### src/rtl/count_seg_display.sv
`default_nettype none
// ============================================================================
// Module      : count_seg_display
// Description : Display stage for the selectable 4-bit counter. It drives a
//               4-digit, common-anode, multiplexed seven-segment display:
//               digits 1..0 show the count in decimal (0..15), digit 2 is
//               blank, and digit 3 shows the mode letter (U/d/E/o). The
//               digit-0 decimal point flashes for FLASH_FRAMES scan frames
//               after every count change.
//
//               The count and mode are snapshotted once per scan frame, so
//               a frame never shows a torn value.
//
// Parameters  : REFRESH_DIV  - clk cycles per digit slot (2 .. 2^20)
//               FLASH_FRAMES - frames the DP stays lit after a change (1..255)
//
// Ports       : clk    in   system clock, rising edge
//               Clear  in   asynchronous active-low reset
//               count  in   [3:0] counter value
//               sel    in   [1:0] mode: 00 up, 01 down, 10 even, 11 odd
//               seg    out  [6:0] segments {g,f,e,d,c,b,a}, active-low
//               dp     out  decimal point, active-low
//               an     out  [3:0] digit enables, active-low, an[0] rightmost
//
// Revision    : 1.0 - initial release
// ============================================================================
module count_seg_display #(
    parameter int REFRESH_DIV  = 50000,
    parameter int FLASH_FRAMES = 8
) (
    input  logic       clk,
    input  logic       Clear,
    input  logic [3:0] count,
    input  logic [1:0] sel,
    output logic [6:0] seg,
    output logic       dp,
    output logic [3:0] an
);

    // ------------------------------------------------------------------------
    // Elaboration-time parameter guard
    // ------------------------------------------------------------------------
    generate
        if ((REFRESH_DIV < 2) || (REFRESH_DIV > (1 << 20))) begin : g_bad_refresh_div
            $error("count_seg_display: REFRESH_DIV out of range 2..2^20");
        end
        if ((FLASH_FRAMES < 1) || (FLASH_FRAMES > 255)) begin : g_bad_flash_frames
            $error("count_seg_display: FLASH_FRAMES out of range 1..255");
        end
    endgenerate

    // ------------------------------------------------------------------------
    // Constants
    // ------------------------------------------------------------------------
    localparam int              C_P_W     = (REFRESH_DIV > 2) ? $clog2(REFRESH_DIV) : 1;
    localparam logic [C_P_W-1:0] C_P_LAST = C_P_W'(REFRESH_DIV - 1);
    localparam logic [7:0]      C_FL_LOAD = 8'(FLASH_FRAMES);

    // Segment patterns, {g,f,e,d,c,b,a}, active-low
    localparam logic [6:0] C_SEG_0     = 7'b1000000;
    localparam logic [6:0] C_SEG_1     = 7'b1111001;
    localparam logic [6:0] C_SEG_2     = 7'b0100100;
    localparam logic [6:0] C_SEG_3     = 7'b0110000;
    localparam logic [6:0] C_SEG_4     = 7'b0011001;
    localparam logic [6:0] C_SEG_5     = 7'b0010010;
    localparam logic [6:0] C_SEG_6     = 7'b0000010;
    localparam logic [6:0] C_SEG_7     = 7'b1111000;
    localparam logic [6:0] C_SEG_8     = 7'b0000000;
    localparam logic [6:0] C_SEG_9     = 7'b0010000;
    localparam logic [6:0] C_SEG_U     = 7'b1000001;
    localparam logic [6:0] C_SEG_D     = 7'b0100001;
    localparam logic [6:0] C_SEG_E     = 7'b0000110;
    localparam logic [6:0] C_SEG_O     = 7'b0100011;
    localparam logic [6:0] C_SEG_BLANK = 7'b1111111;

    localparam logic [1:0] C_IDX_ONES   = 2'd0;
    localparam logic [1:0] C_IDX_TENS   = 2'd1;
    localparam logic [1:0] C_IDX_BLANK  = 2'd2;
    localparam logic [1:0] C_IDX_LETTER = 2'd3;

    // ------------------------------------------------------------------------
    // Decode helpers
    // ------------------------------------------------------------------------
    function automatic logic [6:0] digit_to_seg(input logic [3:0] d);
        logic [6:0] s;
        case (d)
            4'd0:    s = C_SEG_0;
            4'd1:    s = C_SEG_1;
            4'd2:    s = C_SEG_2;
            4'd3:    s = C_SEG_3;
            4'd4:    s = C_SEG_4;
            4'd5:    s = C_SEG_5;
            4'd6:    s = C_SEG_6;
            4'd7:    s = C_SEG_7;
            4'd8:    s = C_SEG_8;
            4'd9:    s = C_SEG_9;
            default: s = C_SEG_BLANK;
        endcase
        return s;
    endfunction

    function automatic logic [6:0] mode_to_seg(input logic [1:0] m);
        logic [6:0] s;
        case (m)
            2'b00:   s = C_SEG_U;
            2'b01:   s = C_SEG_D;
            2'b10:   s = C_SEG_E;
            default: s = C_SEG_O;
        endcase
        return s;
    endfunction

    // ------------------------------------------------------------------------
    // State
    // ------------------------------------------------------------------------
    logic [C_P_W-1:0] p_q,        p_d;
    logic [1:0]       idx_q,      idx_d;
    logic [3:0]       snap_cnt_q, snap_cnt_d;
    logic [1:0]       snap_sel_q, snap_sel_d;
    logic [7:0]       fl_q,       fl_d;
    logic [6:0]       seg_q,      seg_d;
    logic             dp_q,       dp_d;
    logic [3:0]       an_q,       an_d;

    logic             w_tick;
    logic             w_frame_wrap;
    logic [3:0]       w_ones;

    assign w_tick       = (p_q == C_P_LAST);
    assign w_frame_wrap = w_tick && (idx_q == C_IDX_LETTER);

    // Count is 0..15, so "mod 10" is a single conditional subtract.
    assign w_ones = (snap_cnt_q >= 4'd10) ? (snap_cnt_q - 4'd10) : snap_cnt_q;

    // ------------------------------------------------------------------------
    // Scan timing and per-frame snapshot
    // ------------------------------------------------------------------------
    always_comb begin
        p_d        = p_q + C_P_W'(1);
        idx_d      = idx_q;
        snap_cnt_d = snap_cnt_q;
        snap_sel_d = snap_sel_q;
        fl_d       = fl_q;

        if (w_tick) begin
            p_d   = '0;
            idx_d = idx_q + 2'd1;
        end

        if (w_frame_wrap) begin
            snap_cnt_d = count;
            snap_sel_d = sel;
            // A fresh count change always reloads, even while still flashing;
            // the decrement only applies to frames with an unchanged count.
            if (count != snap_cnt_q) begin
                fl_d = C_FL_LOAD;
            end else if (fl_q != 8'd0) begin
                fl_d = fl_q - 8'd1;
            end
        end
    end

    // ------------------------------------------------------------------------
    // Output decode (registered one cycle behind idx so the pins never see
    // the combinational decode settling)
    // ------------------------------------------------------------------------
    always_comb begin
        an_d  = ~(4'b0001 << idx_q);
        seg_d = C_SEG_BLANK;
        dp_d  = 1'b1;

        case (idx_q)
            C_IDX_ONES: begin
                seg_d = digit_to_seg(w_ones);
                dp_d  = (fl_q == 8'd0);
            end
            C_IDX_TENS: begin
                seg_d = (snap_cnt_q >= 4'd10) ? C_SEG_1 : C_SEG_BLANK;
            end
            C_IDX_BLANK: begin
                seg_d = C_SEG_BLANK;
            end
            default: begin
                seg_d = mode_to_seg(snap_sel_q);
            end
        endcase
    end

    // ------------------------------------------------------------------------
    // Registers
    // ------------------------------------------------------------------------
    always_ff @(posedge clk or negedge Clear) begin
        if (!Clear) begin
            p_q        <= '0;
            idx_q      <= 2'd0;
            snap_cnt_q <= 4'd0;
            snap_sel_q <= 2'b00;
            fl_q       <= 8'd0;
            seg_q      <= C_SEG_BLANK;
            dp_q       <= 1'b1;
            an_q       <= 4'b1111;
        end else begin
            p_q        <= p_d;
            idx_q      <= idx_d;
            snap_cnt_q <= snap_cnt_d;
            snap_sel_q <= snap_sel_d;
            fl_q       <= fl_d;
            seg_q      <= seg_d;
            dp_q       <= dp_d;
            an_q       <= an_d;
        end
    end

    assign seg = seg_q;
    assign dp  = dp_q;
    assign an  = an_q;

endmodule
`default_nettype wire

### config.mk
export PLATFORM = asap7
export DESIGN_NAME = count_seg_display
export DESIGN_NICKNAME = d
export VERILOG_FILES = /design/src/rtl/count_seg_display.sv
export SDC_FILE = /design/constraint.sdc
export NUM_CORES = 1
export LEC_CHECK = 0
export BUFFER_PORTS_ARGS = -buffer_cell BUFx2_ASAP7_75t_R
export CORE_MARGIN = 1.5
export CORE_UTILIZATION = 41
export CORNER = WC
export CTS_CLUSTER_DIAMETER = 5
export CTS_CLUSTER_SIZE = 40
export DETAILED_ROUTE_END_ITERATION = 10
export SLEW_MARGIN = 20
export SYNTH_ARGS = -nofsm -noshare
export SYNTH_HDL_FRONTEND = slang
export SYNTH_SLANG_ARGS = --single-unit
### constraint.sdc
# times in ps, capacitances in fF
create_clock -name clk -period 560 [get_ports clk]
set_input_delay 0 -clock clk [delete_from_list [all_inputs] [get_ports clk]]
set_output_delay 0 -clock clk [all_outputs]
set_load 10 [all_outputs]
==> results of run 1 <==
-- metrics by stage --
stage	worst slack (ps)	hold WS (ps)	total power [mW]	util (%)	instance area [um^2]
detailed placement	78.8	37.1	0.0511	49.1	37.8
floorplan	63.7	-42.8	0.0487	-	34.8
finish	66.2	1.17	0.0868	51.5	39.6
CTS	67.1	0.574	0.0878	51.5	39.6
global placement	81.7	35.9	0.0511	49.1	37.8
global route	53.9	0.646	0.0903	51.5	39.6
-- synth_stat cells, types with 3 or more instances --
cell	instances	area, um^2
OR3x1_ASAP7_75t_R	5	0.437
AO21x1_ASAP7_75t_R	21	1.84
XOR2x2_ASAP7_75t_R	4	0.642
AND4x1_ASAP7_75t_R	6	0.612
NOR2x1_ASAP7_75t_R	9	0.787
NAND2x1_ASAP7_75t_R	8	0.700
AOI21x1_ASAP7_75t_R	3	0.350
AND2x2_ASAP7_75t_R	12	1.05
OR2x2_ASAP7_75t_R	4	0.350
BUFx2_ASAP7_75t_R	7	0.510
DFFASRHQNx1_ASAP7_75t_R	44	16.7
AND3x1_ASAP7_75t_R	8	0.700
XNOR2x2_ASAP7_75t_R	11	1.76
OAI21x1_ASAP7_75t_R	7	0.816
INVx1_ASAP7_75t_R	35	1.53
OR4x2_ASAP7_75t_R	3	0.350
OA21x2_ASAP7_75t_R	10	1.02
OR4x1_ASAP7_75t_R	6	0.612
-- worst reg2reg max path: stages, from the launching register on --
cell and delay, ps:
DFFASRHQNx1_ASAP7_75t_R 134, OR4x1_ASAP7_75t_R 73, OR4x2_ASAP7_75t_R 85, OR5x1_ASAP7_75t_R 96, XNOR2x2_ASAP7_75t_R 51, AND2x2_ASAP7_75t_R 27
-- timing repair --
action	4_1_cts	5_1_grt
gates resized for setup	0	0
hold buffers	17	0
endpoints found under the hold margin	28	0
-- power groups by stage --
stage	Clock [mW]	Sequential (mW)	Combinational, mW
3_3_place_gp	0	0.0459	0.00524
2_1_floorplan	0	0.0459	0.00277
4_1_cts	0.0367	0.0443	0.00671
6_report	0.0358	0.0443	0.00673
3_5_place_dp	0	0.0459	0.00526
5_1_grt	0.0386	0.0443	0.00732
-- registers in the layout, indices dropped and copies added, names as in the netlist --
name,count
seg,7
fl_q,8
dp,1
idx_q,2
snap_sel_q,2
an,4
p_q,16
snap_cnt_q,4
-- layout make-up --
type,instances,area share (%)
clock buffer,5,0.919
clock inverter,3,0.699
inverter,35,3.86
multi-input combinational,132,35.3
sequential,44,42.1
tap,64,4.71
tie,44,4.85
timing repair buffer,41,7.58
-- logic make-up after synthesis --
logic type,after synthesis
buffers and inverters,43
flip-flops,44
other,1
AND/OR/NAND/NOR,67
adder cells (fa/ha/maj),1
AO/OA/AOI/OAI,49
XOR/XNOR,15
-- worst min path at each step --
stage / from / to / slack (ps) / depth (start not counted)
after floorplan: Clear / an[0]$_DFF_PN1_ / -43 / 0
after global routing: Clear / p_q[13]$_DFF_PN0_ / 0.6 / 5
after detailed placement: Clear / p_q[8]$_DFF_PN0_ / 37 / 1
after global placement: Clear / p_q[8]$_DFF_PN0_ / 36 / 1
final: Clear / p_q[13]$_DFF_PN0_ / 1 / 5
after CTS: Clear / p_q[13]$_DFF_PN0_ / 0.6 / 5
-- metal layers --
layer / share of wire, % / vias up
M6: 0 / 0
M4: 5.5 / 12
M5: 3.1 / 0
M1: - / 854
M2: 43 / 1210
M3: 48 / 73
M7: 0 / -
==> run summary, run 1 <==
total internal power: 0.0564 mW
critical path capture point type: flip-flop
class of the tightest hold or removal check: in -> async
worst endpoint data arrival time: 553 ps
Switching Power: 0.0300 mW
routability congestion estimate: 0.526
first-pass iteration count of the detailed router: 2
die outline height: 12.0 um
via-per-instance ratio: 5.84
M3 routing resource usage after global routing: 9.76%
Initial Utilization: 42.7%
clock period minus final worst setup slack: 494 ps
wire length the detailed router placed on M2: 233 um
headroom to the max-slew limit: 46.2%
cell type of the slowest stage on the worst timing path: DFFASRHQNx1_ASAP7_75t_R
routed wirelength normalized by instance count: 1.47 um
synthesized-area fraction occupied by xor and xnor cells: 7.31%
final period utilization: 88.2%
final-report setup violation count: 0
I/O Buffers: 19
vias in the first global route: 2007
combined area of the multi-input logic cells: 14.0 um^2
worst path bufs/invs: 0
basic-gate share of the synthesized area counting and, or, nand and nor cells: 19.5%
share of flip-flops with an asynchronous set or reset: 100%
highest fanout seen on the critical path: 5
kind of critical path: reg -> reg
unrepaired setup endpoints after global routing: no
leading cell types in the layout, fill and taps excluded: BUFx2_ASAP7_75t_R, DFFASRHQNx1_ASAP7_75t_R, TIEHIx1_ASAP7_75t_R
M4 routed wirelength: 30 um
share of total power in the clock network: 41.2%
count of boundary I/O pins: 20
switching power as a share of total power: 34.5%
delay of the slowest cell on the worst path: 134 ps
cells on worst reg2reg path: 5
number of nets in the layout: 311
fill cell count: 442
area enclosed by the die boundary: 143 um^2
most crowded layer after global routing: M2
maximum vdd ir drop: 0.672 mV
arithmetic-cell share of the synthesized area counting full adders, half adders and majority gates: 0.399%
final setup TNS: 0 ps
area fraction in compound gates after synthesis: 15.4%
number of gates on the worst path with buffers counted: 5
Worst R2R End: p_q[14]$_DFF_PN0_
area taken by flip-flops and latches: 16.7 um^2
# placed instances: 343
total vias in the final route: 2149
synthesized area per cell: 0.150 um^2
DRC: 0
clk sink count: 44
pin count of the biggest net entering global routing: 23
M2 usage in global routing: 11.7%
Final HPWL DP: 404 um
maxcap violations: 0
highest clock rate: 2.03 GHz
Worst-Skew Late Latency: 86 ps
max-slew violation count: 0
netlist area before placement: 32.9 um^2
maximum clock path buffer count: 2
count of cell types in the netlist: 31
Top Family by Delay on Critical Path: simple AND/OR/NAND/NOR gates
core area: 77.0 um^2
post-layout instance count excluding filler cells: 368
M4 routing resource usage after global routing: 1.12%
amount of wire on M3 after detailed routing: 259 um
logic gate share of total power: 7.8%
Fin. Hold Viols: 0
worst setup path endpoint: p_q[14]$_DFF_PN0_
critical register-to-register path startpoint: p_q[0]$_DFF_PN0_
clock transition at the registers of the reported paths: 71 ps
iteration-0 DRC count of the detailed router: 46
number of antenna-violating nets in the routed design: 0
internal reg-to-reg setup slack: 66 ps
root buf cell: BUFx2_ASAP7_75t_R
predominant post-synthesis flop cell: DFFASRHQNx1_ASAP7_75t_R
wire length of the first global-routing pass: 922 um
areal power density over the cells: 2190 nW/um^2
ratio of cells with drive above 1 in the final layout: 32.9%
source of the critical timing path: p_q[0]$_DFF_PN0_
Flop pwr share: 51.1%
total inserted antenna cells: 0
setup repair bufs after CTS: 0
GR Overflow Total: 0
most common cell after layout, fill and taps aside: BUFx2_ASAP7_75t_R
Die X-Extent: 12.0 um
run status: finished clean
static leakage: 428 nW
CTS tree: built
synthesis-to-layout area growth: 20.5%
global routing usage summed across all routing layers: 4.98%
htree depth: 2
nature of the critical path startpoint: flip-flop
worst path cell trace: OR4x1, OR4x2, OR5x1, XNOR2x2, AND2x2
number of buffers added by the clock tree synthesis step: 5
total wire length after detailed routing: 541 um
sequential share of the synthesized area: 50.7%
Final Skew: 10.4 ps
flip-flop and latch count after synthesis: 44
required arrival time at the worst endpoint: 619 ps
main combinational cell family by area after synthesis: simple AND/OR/NAND/NOR gates
actual transition at the worst max-transition pin: 172 ps
Warnings, synthesis: 1
standard-cell row count: 32
synthesized instance count: 220
Note: power is estimated with default switching activity, not from simulation.
==> run 2, diff against run 1 <==
--- a/config.mk
+++ b/config.mk
@@ -12,6 +12,9 @@
 export CTS_CLUSTER_DIAMETER = 5
 export CTS_CLUSTER_SIZE = 40
 export DETAILED_ROUTE_END_ITERATION = 10
+export PLACE_DENSITY = 0.72
+export RECOVER_POWER = 100
+export SKIP_CTS_REPAIR_TIMING = 1
 export SLEW_MARGIN = 20
 export SYNTH_ARGS = -nofsm -noshare
 export SYNTH_HDL_FRONTEND = slang
==> run 2 against run 1 <==
Via count up 1.8%. Utilization hardly changed. Non-clock buffer count is the same. Worst hold slack better by 13 ps. Critical endpoint is now p_q[15]$_DFF_PN0_. Largest cell class unchanged.
==> run summary, run 2 (synthesized netlist as in run 1, its figures left out) <==
run status: finished clean (unchanged)
clk sink count: 44 (unchanged)
DRC: 0 (unchanged)
root buf cell: BUFx2_ASAP7_75t_R (unchanged)
CTS tree: built (unchanged)
highest clock rate: 2.04 GHz (was 2.03 GHz)
internal reg-to-reg setup slack: 70 ps (was 66 ps)
required arrival time at the worst endpoint: 642 ps (was 619 ps)
share of total power in the clock network: 42.4% (was 41.2%)
headroom to the max-slew limit: 42.1% (was 46.2%)
kind of critical path: reg -> reg (unchanged)
global routing usage summed across all routing layers: 4.92% (was 4.98%)
routability congestion estimate: 0.543 (was 0.526)
combined area of the multi-input logic cells: 14.0 um^2 (about the same)
final setup TNS: 0 ps (unchanged)
ratio of cells with drive above 1 in the final layout: 32.2% (was 32.9%)
Initial Utilization: 42.7% (unchanged)
wire length of the first global-routing pass: 905 um (was 922 um)
static leakage: 428 nW (about the same)
number of buffers added by the clock tree synthesis step: 5 (unchanged)
nature of the critical path startpoint: flip-flop (unchanged)
Die X-Extent: 12.0 um (unchanged)
worst setup path endpoint: p_q[15]$_DFF_PN0_ (was p_q[14]$_DFF_PN0_)
core area: 77.0 um^2 (unchanged)
most common cell after layout, fill and taps aside: BUFx2_ASAP7_75t_R (unchanged)
switching power as a share of total power: 31.9% (was 34.5%)
number of antenna-violating nets in the routed design: 0 (unchanged)
first-pass iteration count of the detailed router: 2 (unchanged)
GR Overflow Total: 0 (unchanged)
flip-flop count of the largest register, all copies and words added: 16 (unchanged)
via-per-instance ratio: 5.95 (was 5.84)
Fin. Hold Viols: 0 (unchanged)
clock transition at the registers of the reported paths: 66 ps (was 71 ps)
total wire length after detailed routing: 545 um (was 541 um)
clock period minus final worst setup slack: 490 ps (was 494 ps)
die outline height: 12.0 um (unchanged)
Final Skew: 10.1 ps (was 10.4 ps)
cells on worst reg2reg path: 5 (unchanged)
count of boundary I/O pins: 20 (unchanged)
htree depth: 2 (unchanged)
routed wirelength normalized by instance count: 1.48 um (was 1.47 um)
source of the critical timing path: p_q[4]$_DFF_PN0_ (was p_q[0]$_DFF_PN0_)
highest fanout seen on the critical path: 5 (unchanged)
area enclosed by the die boundary: 143 um^2 (unchanged)
critical register-to-register path startpoint: p_q[4]$_DFF_PN0_ (was p_q[0]$_DFF_PN0_)
Final HPWL DP: 418 um (was 404 um)
Min-Delay Startpoint: sel[1]
number of nets in the layout: 311 (unchanged)
logic gate share of total power: 7.7% (was 7.8%)
fill cell count: 434 (was 442)
register with the most flip-flops: p_q (unchanged)
vias in the first global route: 1974 (was 2007)
Flop pwr share: 49.9% (was 51.1%)
Worst-Skew Late Latency: 83 ps (was 86 ps)
total inserted antenna cells: 0 (unchanged)
critical path capture point type: flip-flop (unchanged)
Worst R2R End: p_q[15]$_DFF_PN0_ (was p_q[14]$_DFF_PN0_)
worst endpoint data arrival time: 572 ps (was 553 ps)
pin count of the biggest net entering global routing: 28 (was 23)
maxcap violations: 0 (unchanged)
total vias in the final route: 2188 (was 2149)
final-report setup violation count: 0 (unchanged)
class of the tightest hold or removal check: in -> reg (was in -> async)
final period utilization: 87.5% (was 88.2%)
max-slew violation count: 0 (unchanged)
standard-cell row count: 32 (unchanged)
I/O Buffers: 19 (unchanged)
unrepaired setup endpoints after global routing: no (unchanged)
synthesis-to-layout area growth: 20.6% (was 20.5%)
maximum vdd ir drop: 0.796 mV (was 0.672 mV)
actual transition at the worst max-transition pin: 185 ps (was 172 ps)
total internal power: 0.0601 mW (was 0.0564 mW)
maximum clock path buffer count: 2 (unchanged)
leading cell types in the layout, fill and taps excluded: BUFx2_ASAP7_75t_R, DFFASRHQNx1_ASAP7_75t_R, TIEHIx1_ASAP7_75t_R (unchanged)
Switching Power: 0.0283 mW (was 0.0300 mW)
area taken by flip-flops and latches: 16.7 um^2 (unchanged)
post-layout utilization of the core: 51.5% (about the same)
iteration-0 DRC count of the detailed router: 106 (was 46)
areal power density over the cells: 2240 nW/um^2 (was 2190 nW/um^2)
run 2: cell count changes in the layout (fill, tap and decap cells not counted), sizes merged:
cell,before,now
BUF,46,47
INV,38,37
run 2: layer usage:
layer  track usage (%)  wire (um)
M2                10.7        204
M3                10.3        288
M5                1.09         14
M7                   0          0
M4                1.80         37
M6                   0          0
run 2: worst max-delay path: stages (launching register included):
cell and delay (ps):
DFFASRHQNx1_ASAP7_75t_R 130, OR4x1_ASAP7_75t_R 79, OR4x2_ASAP7_75t_R 87, OR5x1_ASAP7_75t_R 95, OA211x2_ASAP7_75t_R 58, AO21x2_ASAP7_75t_R 39
run 2: power groups by stage:
stage | clock network (mW) | registers [mW] | logic (mW)
2_1_floorplan | 0 | 0.0459 | 0.00277
3_3_place_gp | 0 | 0.0459 | 0.00526
3_5_place_dp | 0 | 0.0459 | 0.00530
4_1_cts | 0.0383 | 0.0443 | 0.00530
5_1_grt | 0.0402 | 0.0443 | 0.00736
6_report | 0.0377 | 0.0443 | 0.00683
run 2: metrics by stage:
step | total power [mW] | cell area (um^2) | std cells | hold slack [ps] | worst slack (ps)
final | 0.0889 | 39.7 | 368 | 14.5 | 70.1
after global routing | 0.0919 | 39.7 | 368 | 7.78 | 60.9
after CTS | 0.0879 | 38.5 | 351 | -76.6 | 68.6
after detailed placement | 0.0512 | 37.7 | 343 | 29.0 | 77.4
after global placement | 0.0511 | 37.7 | 343 | 28.4 | 81.9
after floorplan | 0.0487 | 34.8 | 263 | -42.8 | 63.7
run 2: layout make-up:
cell class                      count  share of cell area [%]
Sequential cell                    44                    42.0
Multi-Input combinational cell    132                    35.2
Timing Repair Buffer               41                    7.53
Tie cell                           44                    4.85
Tap cell                           64                    4.70
Inverter                           35                    3.86
Clock buffer                        6                    1.36
Clock inverter                      2                   0.441
run 2: worst min-delay path by stage:
stage	to	cells past startpoint
after global routing	snap_sel_q[1]$_DFFE_PN0P_	5
after global placement	idx_q[1]$_DFFE_PN0P_	1
after detailed placement	idx_q[1]$_DFFE_PN0P_	1
after CTS	idx_q[1]$_DFFE_PN0P_	1
final	snap_sel_q[1]$_DFFE_PN0P_	5
after floorplan	an[0]$_DFF_PN1_	0
==> run 3, diff against run 2 <==
--- a/config.mk
+++ b/config.mk
@@ -9,13 +9,13 @@
 export CORE_MARGIN = 1.5
 export CORE_UTILIZATION = 41
 export CORNER = WC
+export CTS_BUF_LIST = BUFx4_ASAP7_75t_R BUFx8_ASAP7_75t_R BUFx16f_ASAP7_75t_R
 export CTS_CLUSTER_DIAMETER = 5
 export CTS_CLUSTER_SIZE = 40
 export DETAILED_ROUTE_END_ITERATION = 10
 export PLACE_DENSITY = 0.72
 export RECOVER_POWER = 100
 export SKIP_CTS_REPAIR_TIMING = 1
-export SLEW_MARGIN = 20
 export SYNTH_ARGS = -nofsm -noshare
 export SYNTH_HDL_FRONTEND = slang
 export SYNTH_SLANG_ARGS = --single-unit
==> run 3 against run 2 <==
Fmax rose by 0.79%. Sequential power barely moved. Wire length did not move. Register-to-register slack improved by 4 ps. Cell area rose by 0.18%. Die area did not move. Worst hold slack got worse by 14 ps. Clock skew fell by 4.1 ps. Utilization rose by 0.095 points.
==> run summary, run 3 (synthesized netlist as in run 1, its figures left out) <==
wire length of the first global-routing pass: 907 um (was 905 um)
routability congestion estimate: 0.543 (unchanged)
highest clock rate: 2.06 GHz (was 2.04 GHz)
clock transition at the registers of the reported paths: 40 ps (was 66 ps)
total inserted antenna cells: 0 (unchanged)
htree depth: 2 (unchanged)
die outline height: 12.0 um (unchanged)
critical path capture point type: flip-flop (unchanged)
routed wirelength normalized by instance count: 1.49 um (was 1.48 um)
Worst-Skew Late Latency: 82 ps (was 83 ps)
vias in the first global route: 1972 (was 1974)
register with the most flip-flops: p_q (unchanged)
final setup TNS: 0 ps (unchanged)
total internal power: 0.0654 mW (was 0.0601 mW)
kind of critical path: reg -> reg (unchanged)
static leakage: 431 nW (was 428 nW)
highest fanout seen on the critical path: 5 (unchanged)
Fin. Hold Viols: 0 (unchanged)
cells on worst reg2reg path: 5 (unchanged)
worst endpoint data arrival time: 546 ps (was 572 ps)
synthesis-to-layout area growth: 20.8% (was 20.6%)
DRC: 0 (unchanged)
root buf cell: BUFx4_ASAP7_75t_R (was BUFx2_ASAP7_75t_R)
required arrival time at the worst endpoint: 620 ps (was 642 ps)
actual transition at the worst max-transition pin: 186 ps (was 185 ps)
M3 routing resource usage after global routing: 10.3% (unchanged)
standard-cell row count: 32 (unchanged)
Switching Power: 0.0281 mW (was 0.0283 mW)
M4 routing resource usage after global routing: 1.80% (unchanged)
run status: finished clean (unchanged)
GR Overflow Total: 0 (unchanged)
core area: 77.0 um^2 (unchanged)
first-pass iteration count of the detailed router: 2 (unchanged)
logic gate share of total power: 7.2% (was 7.7%)
max-slew violation count: 0 (unchanged)
final-report setup violation count: 0 (unchanged)
clk sink count: 44 (unchanged)
areal power density over the cells: 2360 nW/um^2 (was 2240 nW/um^2)
number of antenna-violating nets in the routed design: 0 (unchanged)
via-per-instance ratio: 5.92 (was 5.95)
leading cell types in the layout, fill and taps excluded: DFFASRHQNx1_ASAP7_75t_R, TIEHIx1_ASAP7_75t_R, BUFx2_ASAP7_75t_R (was BUFx2_ASAP7_75t_R, DFFASRHQNx1_ASAP7_75t_R, TIEHIx1_ASAP7_75t_R)
total vias in the final route: 2173 (was 2188)
share of total power in the clock network: 45.6% (was 42.4%)
number of nets in the layout: 310 (was 311)
post-layout utilization of the core: 51.6% (was 51.5%)
nature of the critical path startpoint: flip-flop (unchanged)
Die X-Extent: 12.0 um (unchanged)
ratio of cells with drive above 1 in the final layout: 32.0% (was 32.2%)
most crowded layer after global routing: M2 (unchanged)
headroom to the max-slew limit: 41.9% (was 42.1%)
Flop pwr share: 47.2% (was 49.9%)
M2 usage in global routing: 10.7% (about the same)
final period utilization: 86.8% (was 87.5%)
count of boundary I/O pins: 20 (unchanged)
global routing usage summed across all routing layers: 4.94% (was 4.92%)
Initial Utilization: 42.7% (unchanged)
I/O Buffers: 19 (unchanged)
iteration-0 DRC count of the detailed router: 98 (was 106)
clock period minus final worst setup slack: 486 ps (was 490 ps)
unrepaired setup endpoints after global routing: no (unchanged)
area enclosed by the die boundary: 143 um^2 (unchanged)
Final Skew: 5.99 ps (was 10.1 ps)
maxcap violations: 0 (unchanged)
flip-flop count of the largest register, all copies and words added: 16 (unchanged)
Final HPWL DP: 418 um (unchanged)
switching power as a share of total power: 29.9% (was 31.9%)
maximum clock path buffer count: 2 (unchanged)
class of the tightest hold or removal check: in -> async (was in -> reg)
total wire length after detailed routing: 545 um (unchanged)
CTS tree: built (unchanged)
number of buffers added by the clock tree synthesis step: 5 (unchanged)
pin count of the biggest net entering global routing: 28 (unchanged)
maximum vdd ir drop: 0.936 mV (was 0.796 mV)
## run 3: cell types whose count changed in the layout (fill, tap and decap cells not counted), sizes merged
| cell | delta |
|---|---|
| BUF | -1 |
## run 3: area by class of cell
| type | count | area [um^2] |
|---|---|---|
| Clock buffer | 6 | 0.685 |
| Tie cell | 44 | 1.92 |
| Tap cell | 64 | 1.87 |
| Fill cell | 432 | 37.2 |
| Clock inverter | 2 | 0.175 |
| Timing Repair Buffer | 40 | 2.92 |
| Sequential cell | 44 | 16.7 |
| Multi-Input combinational cell | 132 | 14.0 |
| Inverter | 35 | 1.53 |
## run 3: per-stage QoR
| stage | setup slack (ps) | hold slack [ps] | std cells | power, mW | area [um^2] |
|---|---|---|---|---|---|
| after floorplan | 63.7 | -42.8 | 263 | 0.0487 | 34.8 |
| after global placement | 81.9 | 28.4 | 343 | 0.0511 | 37.7 |
| after detailed placement | 77.4 | 29.0 | 343 | 0.0512 | 37.7 |
| after CTS | 73.5 | -69.8 | 351 | 0.0934 | 38.6 |
| after global routing | 64.0 | 4.58 | 367 | 0.0974 | 39.7 |
| final | 73.9 | 0.238 | 367 | 0.0940 | 39.7 |
## run 3: worst max-delay path: stages (launching register included)
cell and delay (ps):
DFFASRHQNx1_ASAP7_75t_R 123, OR4x1_ASAP7_75t_R 78, OR4x2_ASAP7_75t_R 87, OR5x1_ASAP7_75t_R 96, XNOR2x2_ASAP7_75t_R 52, AND2x2_ASAP7_75t_R 28
## run 3: worst paths after layout
kind | from | to | slack [ps]
setup / recovery | p_q[4]$_DFF_PN0_ | p_q[14]$_DFF_PN0_ | 74
hold / removal | Clear | idx_q[1]$_DFFE_PN0P_ | 0.2
setup reg to reg | p_q[4]$_DFF_PN0_ | p_q[14]$_DFF_PN0_ | 74
hold reg to reg | fl_q[7]$_DFFE_PN0P_ | fl_q[7]$_DFFE_PN0P_ | 93
max in group asynchronous | Clear | an[0]$_DFF_PN1_ | 479
min in group clk | sel[1] | snap_sel_q[1]$_DFFE_PN0P_ | 22
## run 3: power by group through the flow
stage	combinational, mW	clock (mW)	sequential, mW
after floorplan	0.00277	0	0.0459
after global placement	0.00526	0	0.0459
after detailed placement	0.00530	0	0.0459
after CTS	0.00530	0.0437	0.0444
after global routing	0.00727	0.0457	0.0444
final	0.00673	0.0429	0.0444
## run 3: layer usage
layer  wire length [um]  up-vias
M5                   14        0
M1                    -      852
M2                  202     1220
M6                    0        0
M7                    0        -
M4                   39       13
M3                  288       88
